[src/rtl/noc_router_param.sv]
// Five-port XY mesh router: a FIFO on every input and a one-flit register on every output.
// Each output has a round-robin arbiter, so a flit can move from an input head to an output register every cycle.
module noc_router_param #(
    parameter int DATA_W  = 8,
    parameter int DEPTH   = 4,
    parameter int COORD_W = 2,
    parameter int X_ID    = 0,
    parameter int Y_ID    = 0
) (
    input  logic                  clk,
    input  logic                  rst,
    input  logic [5*DATA_W-1:0]   in_data,
    input  logic [4:0]            in_valid,
    output logic [4:0]            in_ready,
    output logic [5*DATA_W-1:0]   out_data,
    output logic [4:0]            out_valid,
    input  logic [4:0]            out_ready
);

    localparam int PW = $clog2(DEPTH);
    localparam int CW = PW + 1;
    localparam logic [CW-1:0]      FULL    = CW'(DEPTH);
    localparam logic [COORD_W-1:0] MY_X    = COORD_W'(X_ID);
    localparam logic [COORD_W-1:0] MY_Y    = COORD_W'(Y_ID);
    localparam logic [2:0]         PTR_RST = 3'd4;

    logic [DATA_W-1:0] mem [5][DEPTH];
    logic [PW-1:0]     rd_ptr [5];
    logic [PW-1:0]     wr_ptr [5];
    logic [CW-1:0]     count [5];
    logic [DATA_W-1:0] head [5];
    logic [4:0]        nonempty;
    logic [4:0]        push;
    logic [4:0]        pop;
    logic [4:0]        route [5];
    logic [4:0]        req [5];
    logic [4:0]        can_load;
    logic [4:0]        any_grant;
    logic [4:0]        grant [5];
    logic [2:0]        gidx [5];
    logic [2:0]        rr_ptr [5];

    function automatic logic [2:0] wrap5(input logic [3:0] v);
        logic [3:0] r;
        r = (v >= 4'd5) ? (v - 4'd5) : v;
        return r[2:0];
    endfunction

    // One-hot output port chosen by dimension-ordered routing: X first, then Y.
    function automatic logic [4:0] xy_route(input logic [2*COORD_W-1:0] hdr);
        logic [COORD_W-1:0] dx;
        logic [COORD_W-1:0] dy;
        dx = hdr[COORD_W-1:0];
        dy = hdr[2*COORD_W-1:COORD_W];
        if (dx > MY_X)
            return 5'b00010;
        else if (dx < MY_X)
            return 5'b00100;
        else if (dy > MY_Y)
            return 5'b01000;
        else if (dy < MY_Y)
            return 5'b10000;
        else
            return 5'b00001;
    endfunction

    for (genvar p = 0; p < 5; p++) begin : g_in
        assign head[p]     = mem[p][rd_ptr[p]];
        assign nonempty[p] = |count[p];
        assign in_ready[p] = (count[p] < FULL) & ~rst;
        assign push[p]     = in_valid[p] & in_ready[p];
        assign route[p]    = xy_route(head[p][2*COORD_W-1:0]);
        assign pop[p]      = grant[0][p] | grant[1][p] | grant[2][p] | grant[3][p] | grant[4][p];
    end

    for (genvar o = 0; o < 5; o++) begin : g_req
        for (genvar p = 0; p < 5; p++) begin : g_src
            assign req[o][p] = nonempty[p] & route[p][o];
        end
        assign can_load[o] = ~out_valid[o] | out_ready[o];
    end

    // Search starts one past the last winner, so the previous winner gets the lowest priority.
    always_comb begin : arb
        logic [2:0] cand;
        logic       found;
        for (int o = 0; o < 5; o++) begin
            grant[o]     = '0;
            gidx[o]      = rr_ptr[o];
            found        = 1'b0;
            for (int k = 1; k <= 5; k++) begin
                cand = wrap5(4'(rr_ptr[o]) + 4'(k));
                if (can_load[o] && !found && req[o][cand]) begin
                    grant[o][cand] = 1'b1;
                    gidx[o]        = cand;
                    found          = 1'b1;
                end
            end
            any_grant[o] = found;
        end
    end

    // Storage array has no reset; occupancy is tracked by count alone.
    always_ff @(posedge clk) begin
        for (int p = 0; p < 5; p++) begin
            if (push[p])
                mem[p][wr_ptr[p]] <= in_data[p*DATA_W +: DATA_W];
        end
    end

    always_ff @(posedge clk or posedge rst) begin
        if (rst) begin
            for (int p = 0; p < 5; p++) begin
                rd_ptr[p] <= '0;
                wr_ptr[p] <= '0;
                count[p]  <= '0;
            end
        end else begin
            for (int p = 0; p < 5; p++) begin
                if (push[p])
                    wr_ptr[p] <= wr_ptr[p] + PW'(1);
                if (pop[p])
                    rd_ptr[p] <= rd_ptr[p] + PW'(1);
                case ({push[p], pop[p]})
                    2'b10:   count[p] <= count[p] + CW'(1);
                    2'b01:   count[p] <= count[p] - CW'(1);
                    default: count[p] <= count[p];
                endcase
            end
        end
    end

    // Output registers keep their data after a transfer; only the valid flag drops.
    always_ff @(posedge clk or posedge rst) begin
        if (rst) begin
            out_valid <= '0;
            out_data  <= '0;
            for (int o = 0; o < 5; o++)
                rr_ptr[o] <= PTR_RST;
        end else begin
            for (int o = 0; o < 5; o++) begin
                if (any_grant[o]) begin
                    out_valid[o]                  <= 1'b1;
                    out_data[o*DATA_W +: DATA_W]  <= head[gidx[o]];
                    rr_ptr[o]                     <= gidx[o];
                end else if (out_ready[o]) begin
                    out_valid[o] <= 1'b0;
                end
            end
        end
    end

endmodule

[config.mk]
export PLATFORM = ihp-sg13g2
export DESIGN_NAME = noc_router_param
export DESIGN_NICKNAME = d
export VERILOG_FILES = /design/src/rtl/noc_router_param.sv
export SDC_FILE = /design/constraint.sdc
export NUM_CORES = 1
export LEC_CHECK = 0
export BUFFER_PORTS_ARGS = -buffer_cell sg13g2_buf_1
export CORE_MARGIN = 35
export CORE_UTILIZATION = 56
export CTS_BUF_LIST = sg13g2_buf_8 sg13g2_buf_16
export DETAILED_ROUTE_END_ITERATION = 12
export GPL_TIMING_DRIVEN = 0
export PLACE_DENSITY = 0.83
export SLEW_MARGIN = 20
export SYNTH_ARGS = -nofsm -noshare
export SYNTH_HDL_FRONTEND = slang
export SYNTH_SLANG_ARGS = --single-unit
[constraint.sdc]
create_clock -name clk -period 2.5 [get_ports clk]
set_clock_uncertainty 0.2 [all_clocks]
set_input_delay 0.5 -clock clk [delete_from_list [all_inputs] [get_ports clk]]
set_output_delay 0.5 -clock clk [all_outputs]
set_load 0.03 [all_outputs]
Word-level counts from Yosys, hierarchy flattened
Memory sizes are Yosys's and may differ from the RTL's.
Cells that the tools add are included.

operators by class
  add/sub/neg operators = 70
  order comparisons = 110
  equality and inequality tests = 10
  multiplexer cells = 275
  bitwise gates (word level) = 101
  reduce and logical (&&, ||, !) cells = 110

operators by type and width
  cell                   number
  $mux W8                25
  $mux W32               5
  $mux W3                50
  $mux W5                26
  $bmux W8 S3            5
  $ge A4 B3 Y1 const B   25
  $lt A3 B4 Y1 const B   25
  $or A5 B5 Y5           20
  $mux W1                90
  $bmux W8 S2            5
  $demux W8 S2           5
  $bmux W1 S3            25
  $demux W1 S3           25
  $ge A3 B1 Y1 const B   25
  $logic_and A1 B1 Y1    75
  $sub A3 B3 Y3 const B  25
  $add A3 B2 Y4 const B  10
  $add A3 B3 Y4 const B  10
  $mux W4                9
  $and A1 B1 Y1          31
  $ge A3 B3 Y1 const B   10
  $not A2 Y3             10
  $pmux W3 S2            5
  $or A1 B1 Y1           25
  16 further kinds       110

word-level totals
  register bits after elaboration = 95
  RAM bits = 160
  memories kept = 1

memories
  memory  depth  bits a word  rd ports  clocked after Yosys merged registers in  wr ports  RTL line  RTL
  mem     5      32           5         0                                        5         27        logic [DATA_W-1:0] mem [5][DEPTH];

Longest topological paths before layout
Gate-level depths: netlist of run 1.

  depth in word-level cells = 34
  mapped depth = 20
  gate-level depth less buffers = 11

Worst setup path before layout of run 1
Ideal clock, no wire load.

  kind = register to register
  start point = register rd_ptr[1] (netlist name)
  end point = register out_data[7]
  data arrival time = 2.350 ns
  required time = 2.173 ns
  path slack = -0.177 ns
  stages on the path, launching flop included = 19
  buffers on the path = 7
  cells stage by stage = dfrbpq_1 -> buf_8 -> buf_16 -> mux2_1 -> or4_1 -> buf_4 -> a21o_1 -> buf_4 -> a221oi_1 -> and4_1 -> buf_8 -> a22oi_1 -> buf_4 -> buf_16 -> and3_2 -> or4_1 -> o21ai_1 -> mux4_1 -> o21ai_1

between the ends
  word-level cells in the longest chain between the ends = 32
  elaborated cells between the ends (all ways) = 46
  classes of those cells = order compare: 2; mux: 28; bitwise: 3; reduce/logical: 13

RTL lines
  element                                         RTL line  RTL
  start, declared                                 28        logic [PW-1:0] rd_ptr [5];
  start signal, assigned by index                 123       rd_ptr[p] <= rd_ptr[p] + PW'(1);
  $not A2 Y3 (implied by the code) (*)            68        assign head[p] = mem[p][rd_ptr[p]];
  $bmux W8 S2 (*)                                 68
  $mux W8 (implied by the code) (*) (2 in a row)  68
  $gt A2 B1 Y1                                    59        else if (dy > MY_Y)
  $mux W4                                         59
  $mux W4                                         55        if (dx > MY_X)
  $and A1 B1 Y1                                   78        assign req[o][p] = nonempty[p] & route[p][o];
  $bmux W1 S3                                     93        if (can_load[o] && !found && req[o][cand]) begin
  (+12 left out)                                  n/a
  $logic_and A1 B1 Y1 (2 in a row)                93
  $mux W1                                         93
  $logic_not A1 Y1                                93
  $logic_and A1 B1 Y1 (2 in a row)                93
  $mux W3                                         93
  $not A3 Y4 (implied by the code)                144       out_data[o*DATA_W +: DATA_W] <= head[gidx[o]];
  $bmux W8 S3                                     144
  $mux W8 (implied by the code) (2 in a row)      144
  end signal, assigned by index                   144
  end, declared                                   15        output logic [5*DATA_W-1:0] out_data,

Every way passes the cells marked *; elsewhere a longest branch is shown, timed or not. The select of a mux whose other input is x is not followed.
A chain may end at the register's enable or synchronous reset.

Worst setup path after layout of run 1
  start point = register rd_ptr[9] (netlist name)
  end point = register out_data[28]

Same word-level chain as after synthesis.

==> results by group, run 1 <==
Run status
  – Outcome: finished, violations left
  – Failing checks: setup timing

Floorplanning
  – # Taps: 0
  – Die H: 288.8 um
  – Initial Util: 56.98%
  – Full die area: between 80,000 and 90,000 um2
  – Row count: between 50 and 60
  – Io pins: between 100 and 150
  – Width of the die: 288.8 um
  – CORE AREA: about 47,000 um2

Cells and area
  – ANT cells: 0
  – Post-layout instance area: 32,910 um2
  – P&R area growth vs syn: 22.74%
  – Fill cells: 1,985
  – Utilization after layout: 69.94%
  – Final net count: between 2,000 and 2,500
  – Fraction of layout cells with a size suffix above 1: between 10 and 15%

Timing
  – Pins Over Slew Limit: 0
  – Final worst slack: -573.0 ps
  – RSZ-0062 raised after global routing: yes
  – Period utilisation layout: 122.9%
  – Fmax: around 0.33 GHz
  – Least-Margin Pin Slew: 403.6 ps
  – Slew HR: 83.91%
  – Pins over their fanout limit: 0
  – Min Tclk post-route: 3073 ps
  – Final setup vio count: 48
  – Final hold vios: 0

Global route
  – Overall Global Routing Usage: under 10%
  – Antenna violations before repair: 0
  – Top Usage Layer GRT: Metal2
  – Metal3 Usage GRT: around 14%
  – Metal4 Track Usage GR: under 10%
  – GR Util Metal2: about a quarter
  – Global-route wire length before repair: ~96,000 um
  – Largest net degree at the start of global routing: 9
  – Number of global-route vias before repair: ~13,000
  – Global route overflow: 0

Critical path
  – CP max FO: 6
  – CP top delay family: buffers and inverters
  – Critical path type: register to register
  – Worst path cell trace: buf_8 > buf_16 > buf_16 > buf_4 > mux4_1 > buf_8 > inv_2 > a221oi_1 > buf_1 > or4_1 > o21ai_1 > buf_2 > buf_1 > buf_1 > nand4_1 > a221oi_1 > buf_1 > inv_2 > nand4_1 > buf_2 > a221oi_1 > nand3b_1
  – Arr. time, crit path: just over 3000 ps
  – CP peak stage delay: between 200 and 300 ps
  – Flop2flop setup slack: -570 ps
  – Critical path endpoint category: register
  – Slowest CP cell: a221oi_1
  – CP dominant cell by count: buf_1
  – WP buf/inv: 13
  – CP required: 2460 ps
  – Startpoint Class: register

CTS
  – CTS H-Tree Depth: 3
  – Clock Sinks: around 230
  – Clk buf depth: 3
  – Inserted Clock Buffers: 38
  – Clock root buffer: buf_8
  – Skew-Pair Late Insertion Delay: approximately 300 ps
  – Hold_buf cts: 0
  – CTS tree: built
  – Clock Pin Slew Worst Setup and Hold Paths: roughly 20 ps

Synth
  – Multiplexer share of the synthesized area: 20.59%
  – Synth top area share: 42.21%
  – Distinct cells, synth: 40
  – Cell with the most instances after synthesis: dfrbpq_1
  – Cell Area, Synth: about 27,000 um2
  – Compound-Gate Fraction of Synth Area: under 10%
  – Commonest cells in the synthesized netlist: 231 x dfrbpq_1, 216 x mux2_1, 123 x buf_1, 98 x nand2_1, 71 x o21ai_1
  – XOR/XNOR share of the synthesized area: 1.841%
  – Simple-gate share of the synthesized area: approximately 16%
  – Synth Warn #: 2
  – Sequential share of the synthesized area: around 42%
  – Main area contributors after synthesis: dfrbpq_1 42%, mux2_1 15%, mux4_1 6.0%
  – Gate Count Post-Synth: about 1,500
  – Syn avg cell area: 17.83 um2
  – Cell taking the most area after synthesis: dfrbpq_1
  – Largest family of logic cells by synthesized area: multiplexers
  – #FFs+latches synth: 231
  – Main synth FF type: dfrbpq_1

Drt
  – Final wirelength: 66,580 um
  – Via density per instance: 6.871
  – TritonRoute pass-1 iters: 5
  – Routed wire per std cell: 33.26 um
  – Remaining DRCs: 0
  – Via count: between 10,000 and 15,000
  – Final ANT Viol Nets: 0
  – Initial DRC Count: around 1,300

Placement
  – Port-buffer cells: 80
  – Placer Congestion: about 0.55
  – HPWL Detailed: around 47,000 um
  – Placed instance area: 29,230 um2

Worst hold path
  – Class of the worst hold path: register to register

Flow run
  – Max Cap Viol: 0
-- registers in the layout (all words and copies together) (netlist names) --
name       flops
mem          160
rr_ptr         9
out_valid      3
out_data      24
rd_ptr        10
count         15
wr_ptr        10
-- what timing repair did --
action | CTS | global route
setup buffers | 100 | 70
endpoints found under the setup margin | 61 | 55
resized for setup | 126 | 78
cloned | 0 | 0
pin swaps | 71 | 70
-- cells by family (layout without fill, tap and decap cells) --
logic type	Yosys count	in the layout
other cells	2	178
flops	231	231
simple gates	467	467
buf+inv	269	591
compound gates	243	243
xor+xnor	34	34
mux	258	258
-- final timing paths --
path,start,to,depth (start not counted)
max,rd_ptr[9],out_data[28],22
min,out_data[2],out_data[2],1
max reg2reg,rd_ptr[9],out_data[28],22
min reg2reg,out_data[2],out_data[2],1
max in group asynchronous,rst,count[6],5
min in group asynchronous,rst,wr_ptr[3],3
-- placed cells by master (no fill, tap or decap), drive strengths merged, types with 48 or more instances in the layout --
master,n
a21oi,52
a22oi,48
buf,542
dfrbpq,231
inv,49
mux2,216
nand2,99
nand3,66
nor2,69
o21ai,71
tiehi,160
-- metrics by stage --
stage	hold WS, ps	std cells	setup WS (ps)	TNS, ps
floorplan	98.65	1680	-140.7	-426.8
global placement	61.48	1760	-606.5	-53870
detailed placement	63.33	1829	-1193	-47030
CTS	71.92	1949	-432.7	-14760
global route	85.48	2002	-692.0	-24830
finish	68.17	2002	-573.0	-19410
-- worst reg2reg max path: cells and delay by family, from the launching register on --
| family | cells | stage delay, ps |
|---|---|---|
| AOI/OAI and AO/OA | 4 | 600 |
| buffers and inverters | 13 | 1170 |
| DFF | 1 | 190 |
| muxes | 1 | 170 |
| and+or+nand+nor | 4 | 630 |
-- layout make-up --
| class | count | area, um2 | area share, % |
|---|---|---|---|
| tie | 178 | 1292 | 3.925 |
| clock inverter | 1 | 5.443 | 0.01654 |
| multi-input combinational | 1002 | 13200 | 40.11 |
| sequential | 231 | 11330 | 34.41 |
| inverter | 48 | 275.8 | 0.8380 |
| timing repair buffer | 313 | 3063 | 9.306 |
| clock buffer | 41 | 1664 | 5.056 |
| buffer | 188 | 2085 | 6.335 |
-- per-layer routing --
| layer | wire length, um | vias to the layer above |
|---|---|---|
| Metal1 | - | 6388 |
| Metal2 | 31750 | 6284 |
| Metal3 | 26840 | 1035 |
| Metal4 | 7550 | 48 |
| Metal5 | 442 | - |
Power of run 1 is left out: the tool's default activity adds up to more than one toggle a clock period on the data nets, which glitch-free logic cannot reach.
==> inputs of run 2 (changes only) <==
- PLACE_DENSITY: 0.83 -> 0.77
- SLEW_MARGIN: 20 -> not set
==> run 2 against run 1 <==
  * The flow still finishes with violations (setup timing)
  * Non-clock buffer count rose by 33
  * Worst hold slack better by 1.8 ps
  * Wire length is 2.7% lower
  * Sequential share of layout area decreased by 0.66 points
  * Cell area up 2.0%
  * Largest cell class unchanged
  * Highest routed layer unchanged
==> results by group, run 2 (synthesis results as in run 1) <==
CTS
  – CTS H-Tree Depth: 3 (unchanged)
  – Clock root buffer: buf_8 (unchanged)
  – Clock Pin Slew Worst Setup and Hold Paths: 30 ps (was 20 ps)
  – Skew-Pair Late Insertion Delay: 300 ps (about the same)
  – CTS tree: built (unchanged)
  – Clk buf depth: 3 (unchanged)
  – Inserted Clock Buffers: 38 (unchanged)
  – Hold_buf cts: 0 (unchanged)
  – Clock Sinks: 231 (unchanged)

Placement
  – Port-buffer cells: 80 (unchanged)
  – HPWL Detailed: 47,110 um (was 47,370 um)
  – Placer Congestion: 0.5449 (was 0.5486)
  – Inst Count DP: 1,830 (was 1,829)

Cells and area
  – Commonest non-fill, non-tap cell in the layout: buf_1 (unchanged)
  – Most frequent cells in the layout: 362 x buf_1, 226 x dfrbpq_1, 216 x mux2_1 (was 347 x buf_1, 226 x dfrbpq_1, 216 x mux2_1)
  – ANT cells: 0 (unchanged)
  – Final net count: 2,085 (was 2,052)
  – Max reg flops: 160 (unchanged)
  – P&R area growth vs syn: 25.15% (was 22.74%)
  – Number of non-filler instances in the completed layout: 2,035 (was 2,002)
  – Fraction of layout cells with a size suffix above 1: 14.94% (was 13.49%)

Drt
  – Final wirelength: 64,790 um (was 66,580 um)
  – Via count: 13,647 (was 13,755)
  – Initial DRC Count: 1,115 (was 1,331)
  – Final ANT Viol Nets: 0 (unchanged)
  – Via density per instance: 6.706 (was 6.871)
  – TritonRoute pass-1 iters: 5 (unchanged)
  – Remaining DRCs: 0 (unchanged)
  – Routed wire per std cell: 31.84 um (was 33.26 um)

Run status
  – Outcome: finished, violations left (unchanged)
  – Failing checks: setup timing (unchanged)

Timing
  – Min Tclk post-route: 3063 ps (was 3073 ps)
  – Period utilisation layout: 122.5% (was 122.9%)
  – Final setup vio count: 48 (unchanged)
  – Final hold vios: 0 (unchanged)
  – Final worst slack: -563.4 ps (was -573.0 ps)
  – RSZ-0062 raised after global routing: yes (unchanged)
  – Fmax: 0.3264 GHz (was 0.3254 GHz)
  – Pins over their fanout limit: 0 (unchanged)
  – Setup_tns: -17,530 ps (was -19,410 ps)
  – Slew HR: 84.80% (was 83.91%)
  – Pins Over Slew Limit: 0 (unchanged)
  – Least-Margin Pin Slew: 381.2 ps (was 403.6 ps)
  – WHS: 69.93 ps (was 68.17 ps)

Floorplanning
  – # Taps: 0 (unchanged)
  – Io pins: 102 (unchanged)
  – Initial Util: 56.98% (unchanged)
  – Full die area: 83,410 um2 (unchanged)
  – Die H: 288.8 um (unchanged)
  – CORE AREA: 47,060 um2 (unchanged)
  – Row count: 57 (unchanged)
  – Width of the die: 288.8 um (unchanged)

Critical path
  – Worst reg2reg path depth: 22 (unchanged)
  – CP max FO: 5 (was 6)
  – Critical path type: register to register (unchanged)
  – Arr. time, crit path: 3030 ps (was 3040 ps)
  – Critical path endpoint category: register (unchanged)
  – RR Startpoint: rd_ptr[9] (unchanged)
  – Startpoint Class: register (unchanged)
  – Flop2flop setup slack: -560 ps (was -570 ps)
  – CP required: 2460 ps (about the same)
  – RR Endpoint: count[13] (was out_data[28])
  – Origin of the worst setup path: rd_ptr[9] (unchanged)
  – Worst Setup EP: count[13] (was out_data[28])

Global route
  – Global-route wire length before repair: 93,900 um (was 95,880 um)
  – Global route overflow: 0 (unchanged)
  – Antenna violations before repair: 0 (unchanged)
  – Overall Global Routing Usage: 9.480% (was 9.667%)
  – Largest net degree at the start of global routing: 9 (unchanged)
  – Number of global-route vias before repair: 12,920 (was 13,049)

Worst hold path
  – Class of the worst hold path: register to register (unchanged)

Flow run
  – Max Cap Viol: 0 (unchanged)
-- run 2: repair_timing --
item / CTS / global route
setup buffers: 125 / 82
cloned: 0 / 0
endpoints found under the setup margin: 61 / 54
pin swaps: 78 / 66
resized for setup: 161 / 97
-- run 2: final cells by class --
class | instances | area, um2
buffer | 187 | 2076
clock buffer | 41 | 1664
clock inverter | 1 | 5.443
fill | 2006 | 13500
inverter | 48 | 277.6
multi-input combinational | 1002 | 13260
sequential | 231 | 11330
tie | 178 | 1292
timing repair buffer | 347 | 3651
-- run 2: how the worst min path moves through the flow --
stage	startpoint	to	cells after the start
6_report	out_data[0]	out_data[0]	1
5_1_grt	out_data[25]	out_data[25]	1
4_1_cts	out_data[0]	out_data[0]	1
3_5_place_dp	out_data[0]	out_data[0]	1
3_3_place_gp	out_data[3]	out_data[3]	1
2_1_floorplan	mem[0][127]	mem[0][127]	1
-- run 2: critical path, stage by stage (launching register included) --
cell and delay, ps:
dfrbpq_2 190, buf_8 80, buf_16 70, buf_16 60
buf_2 90, mux4_1 160, buf_2 130, inv_1 70
a221oi_1 120, buf_1 100, or4_1 200, buf_1 90
buf_1 70, buf_1 70, buf_1 80, buf_1 100
a22oi_1 80, nand4_1 170, a221oi_1 150, nand4_1 260
buf_2 170, mux2_1 150, xnor2_1 80
-- run 2: stage by stage --
stage	utilization, %	worst slack (ps)	cell area (um2)
CTS	69.37	-463.2	32640
global placement	61.05	-727.9	28730
global route	71.31	-607.6	33550
finish	71.31	-563.4	33550
floorplan	-	-140.7	28150
detailed placement	62.13	-1296	29240
-- run 2: per-layer routing --
layer,wire [um],track usage [%],up-vias
Metal5,198,0,-
Metal4,6728,0.8891,48
Metal3,26870,14.52,962
Metal2,30990,23.49,6183
Metal1,-,-,6454
Power of run 2 is left out for the same reason.
==> inputs of run 3 (changes only) <==
- MAX_ROUTING_LAYER: not set -> Metal4
==> run 3 against run 2 <==
  * The flow still finishes with violations (setup timing)
  * Wire length decreased by 1.3%
  * Via count decreased by 1.9%
  * Critical path depth decreased by 1
  * Largest cell class unchanged
==> results by group, run 3 (synthesis results as in run 1) <==
Placement
  – Setup WS pre-CTS: -1296 ps (unchanged)
  – HPWL Detailed: 47,110 um (unchanged)
  – Port-buffer cells: 80 (unchanged)
  – Placer Congestion: 0.6791 (was 0.5449)

Critical path
  – Worst path cell trace: buf_8 > buf_16 > buf_16 > mux2_1 > or4_1 > buf_8 > a221oi_1 > nor4_2 > a221oi_1 > buf_4 > buf_8 > a21oi_2 > buf_8 > or3_1 > a221oi_1 > buf_2 > buf_8 > buf_16 > o21ai_1 > a221oi_1 > nand3b_1 (was buf_8 > buf_16 > buf_16 > buf_2 > mux4_1 > buf_2 > inv_1 > a221oi_1 > buf_1 > or4_1 > buf_1 > buf_1 > buf_1 > buf_1 > buf_1 > a22oi_1 > nand4_1 > a221oi_1 > nand4_1 > buf_2 > mux2_1 > xnor2_1)
  – Startpoint Class: register (unchanged)
  – WP buf/inv: 10 (was 13)
  – CP peak stage delay: 220 ps (was 260 ps)
  – Arr. time, crit path: 3000 ps (was 3030 ps)
  – Critical path type: register to register (unchanged)
  – CP required: 2480 ps (was 2460 ps)
  – CP top delay family: buffers and inverters (unchanged)
  – CP dominant cell by count: buf_8 (was buf_1)
  – CP max FO: 8 (was 5)
  – Critical path endpoint category: register (unchanged)
  – Slowest CP cell: a221oi_1 (was nand4_1)

Cells and area
  – Max reg flops: 160 (unchanged)
  – Commonest non-fill, non-tap cell in the layout: buf_1 (unchanged)
  – ANT cells: 0 (unchanged)
  – Fraction of layout cells with a size suffix above 1: 14.17% (was 14.94%)
  – P&R area growth vs syn: 24.04% (was 25.15%)
  – Fill cells: 2,031 (was 2,006)
  – Final net count: 2,068 (was 2,085)
  – Most frequent cells in the layout: 355 x buf_1, 226 x dfrbpq_1, 216 x mux2_1 (was 362 x buf_1, 226 x dfrbpq_1, 216 x mux2_1)

Drt
  – Routed wire per std cell: 31.68 um (was 31.84 um)
  – Via count: 13,384 (was 13,647)
  – TritonRoute pass-1 iters: 5 (unchanged)
  – Initial DRC Count: 995 (was 1,115)
  – Final wirelength: 63,920 um (was 64,790 um)
  – Final ANT Viol Nets: 0 (unchanged)
  – Via density per instance: 6.632 (was 6.706)
  – Remaining DRCs: 0 (unchanged)

Timing
  – Period utilisation layout: 121.1% (was 122.5%)
  – Slew HR: 84.43% (was 84.80%)
  – Pins Over Slew Limit: 0 (unchanged)
  – Fmax: 0.3303 GHz (was 0.3264 GHz)
  – Pins over their fanout limit: 0 (unchanged)
  – RSZ-0062 raised after global routing: yes (unchanged)
  – Final hold vios: 0 (unchanged)
  – Min Tclk post-route: 3027 ps (was 3063 ps)
  – Final worst slack: -527.2 ps (was -563.4 ps)
  – Least-Margin Pin Slew: 390.5 ps (was 381.2 ps)
  – Final setup vio count: 46 (was 48)

Global route
  – Overall Global Routing Usage: 13.10% (was 9.480%)
  – Global-route wire length before repair: 94,230 um (was 93,900 um)
  – Global route overflow: 0 (unchanged)
  – Antenna violations before repair: 0 (unchanged)
  – Number of global-route vias before repair: 12,989 (was 12,920)
  – Largest net degree at the start of global routing: 9 (unchanged)

CTS
  – Clk buf depth: 3 (unchanged)
  – Clock Pin Slew Worst Setup and Hold Paths: 30 ps (about the same)
  – Clock Sinks: 231 (unchanged)
  – Clock root buffer: buf_8 (unchanged)
  – CTS H-Tree Depth: 3 (unchanged)
  – CTS tree: built (unchanged)
  – Hold_buf cts: 0 (unchanged)
  – Skew-Pair Late Insertion Delay: 300 ps (about the same)
  – Inserted Clock Buffers: 38 (unchanged)

Floorplanning
  – CORE AREA: 47,060 um2 (unchanged)
  – Width of the die: 288.8 um (unchanged)
  – Row count: 57 (unchanged)
  – Full die area: 83,410 um2 (unchanged)
  – # Taps: 0 (unchanged)
  – Io pins: 102 (unchanged)
  – Die H: 288.8 um (unchanged)
  – Initial Util: 56.98% (unchanged)

Run status
  – Outcome: finished, violations left (unchanged)
  – Failing checks: setup timing (unchanged)

Flow run
  – Max Cap Viol: 0 (unchanged)

Worst hold path
  – Class of the worst hold path: register to register (unchanged)
==> run 3: changes by cell type in the layout (fill, tap and decap cells not counted), sizes merged <==
cell	change
buf	-17
==> run 3: path summary, 6_finish.rpt <==
path,cells after the start,endpoint,slack (ps),startpoint
setup / recovery,21,out_data[27],-530,rd_ptr[9]
hold / removal,1,out_data[0],70,out_data[0]
setup reg to reg,21,out_data[27],-530,rd_ptr[9]
hold reg to reg,1,out_data[0],70,out_data[0]
max in group asynchronous,6,out_data[14],470,rst
min in group asynchronous,3,out_valid[1],770,rst
==> run 3: area by class of cell <==
type | instances | area, um2 | area share [%]
Multi-Input combinational cell | 1002 | 13230 | 39.78
Sequential cell | 231 | 11330 | 34.06
Timing Repair Buffer | 329 | 3391 | 10.20
Buffer | 188 | 2072 | 6.231
Clock buffer | 41 | 1664 | 5.003
Tie cell | 178 | 1292 | 3.885
Inverter | 48 | 275.8 | 0.8293
Clock inverter | 1 | 5.443 | 0.01637
==> run 3: repair_timing <==
item	4_1_cts	5_1_grt
endpoints found under the setup margin	61	54
pin swaps	78	52
gates resized for setup	161	71
setup buffers	125	62
==> run 3: per-stage QoR <==
stage / hold slack [ps] / util, % / std cells / cell area [um2] / TNS (ps)
finish: 67.40 / 70.67 / 2018 / 33260 / -16250
global route: 82.27 / 70.67 / 2018 / 33260 / -21380
CTS: 72.18 / 69.37 / 1975 / 32640 / -14200
detailed placement: 65.19 / 62.13 / 1830 / 29240 / -48770
global placement: 61.54 / 61.05 / 1760 / 28730 / -62800
floorplan: 98.65 / - / 1680 / 28150 / -426.8
==> run 3: metal layers <==
metal   track usage [%]  wire, um  vias to the layer above
Metal5                -         0                        -
Metal4            1.165      6581                        0
Metal3            14.49     26860                      942
Metal2            23.29     30480                     6027
Metal1                -         -                     6415
Power of run 3 is left out for the same reason.
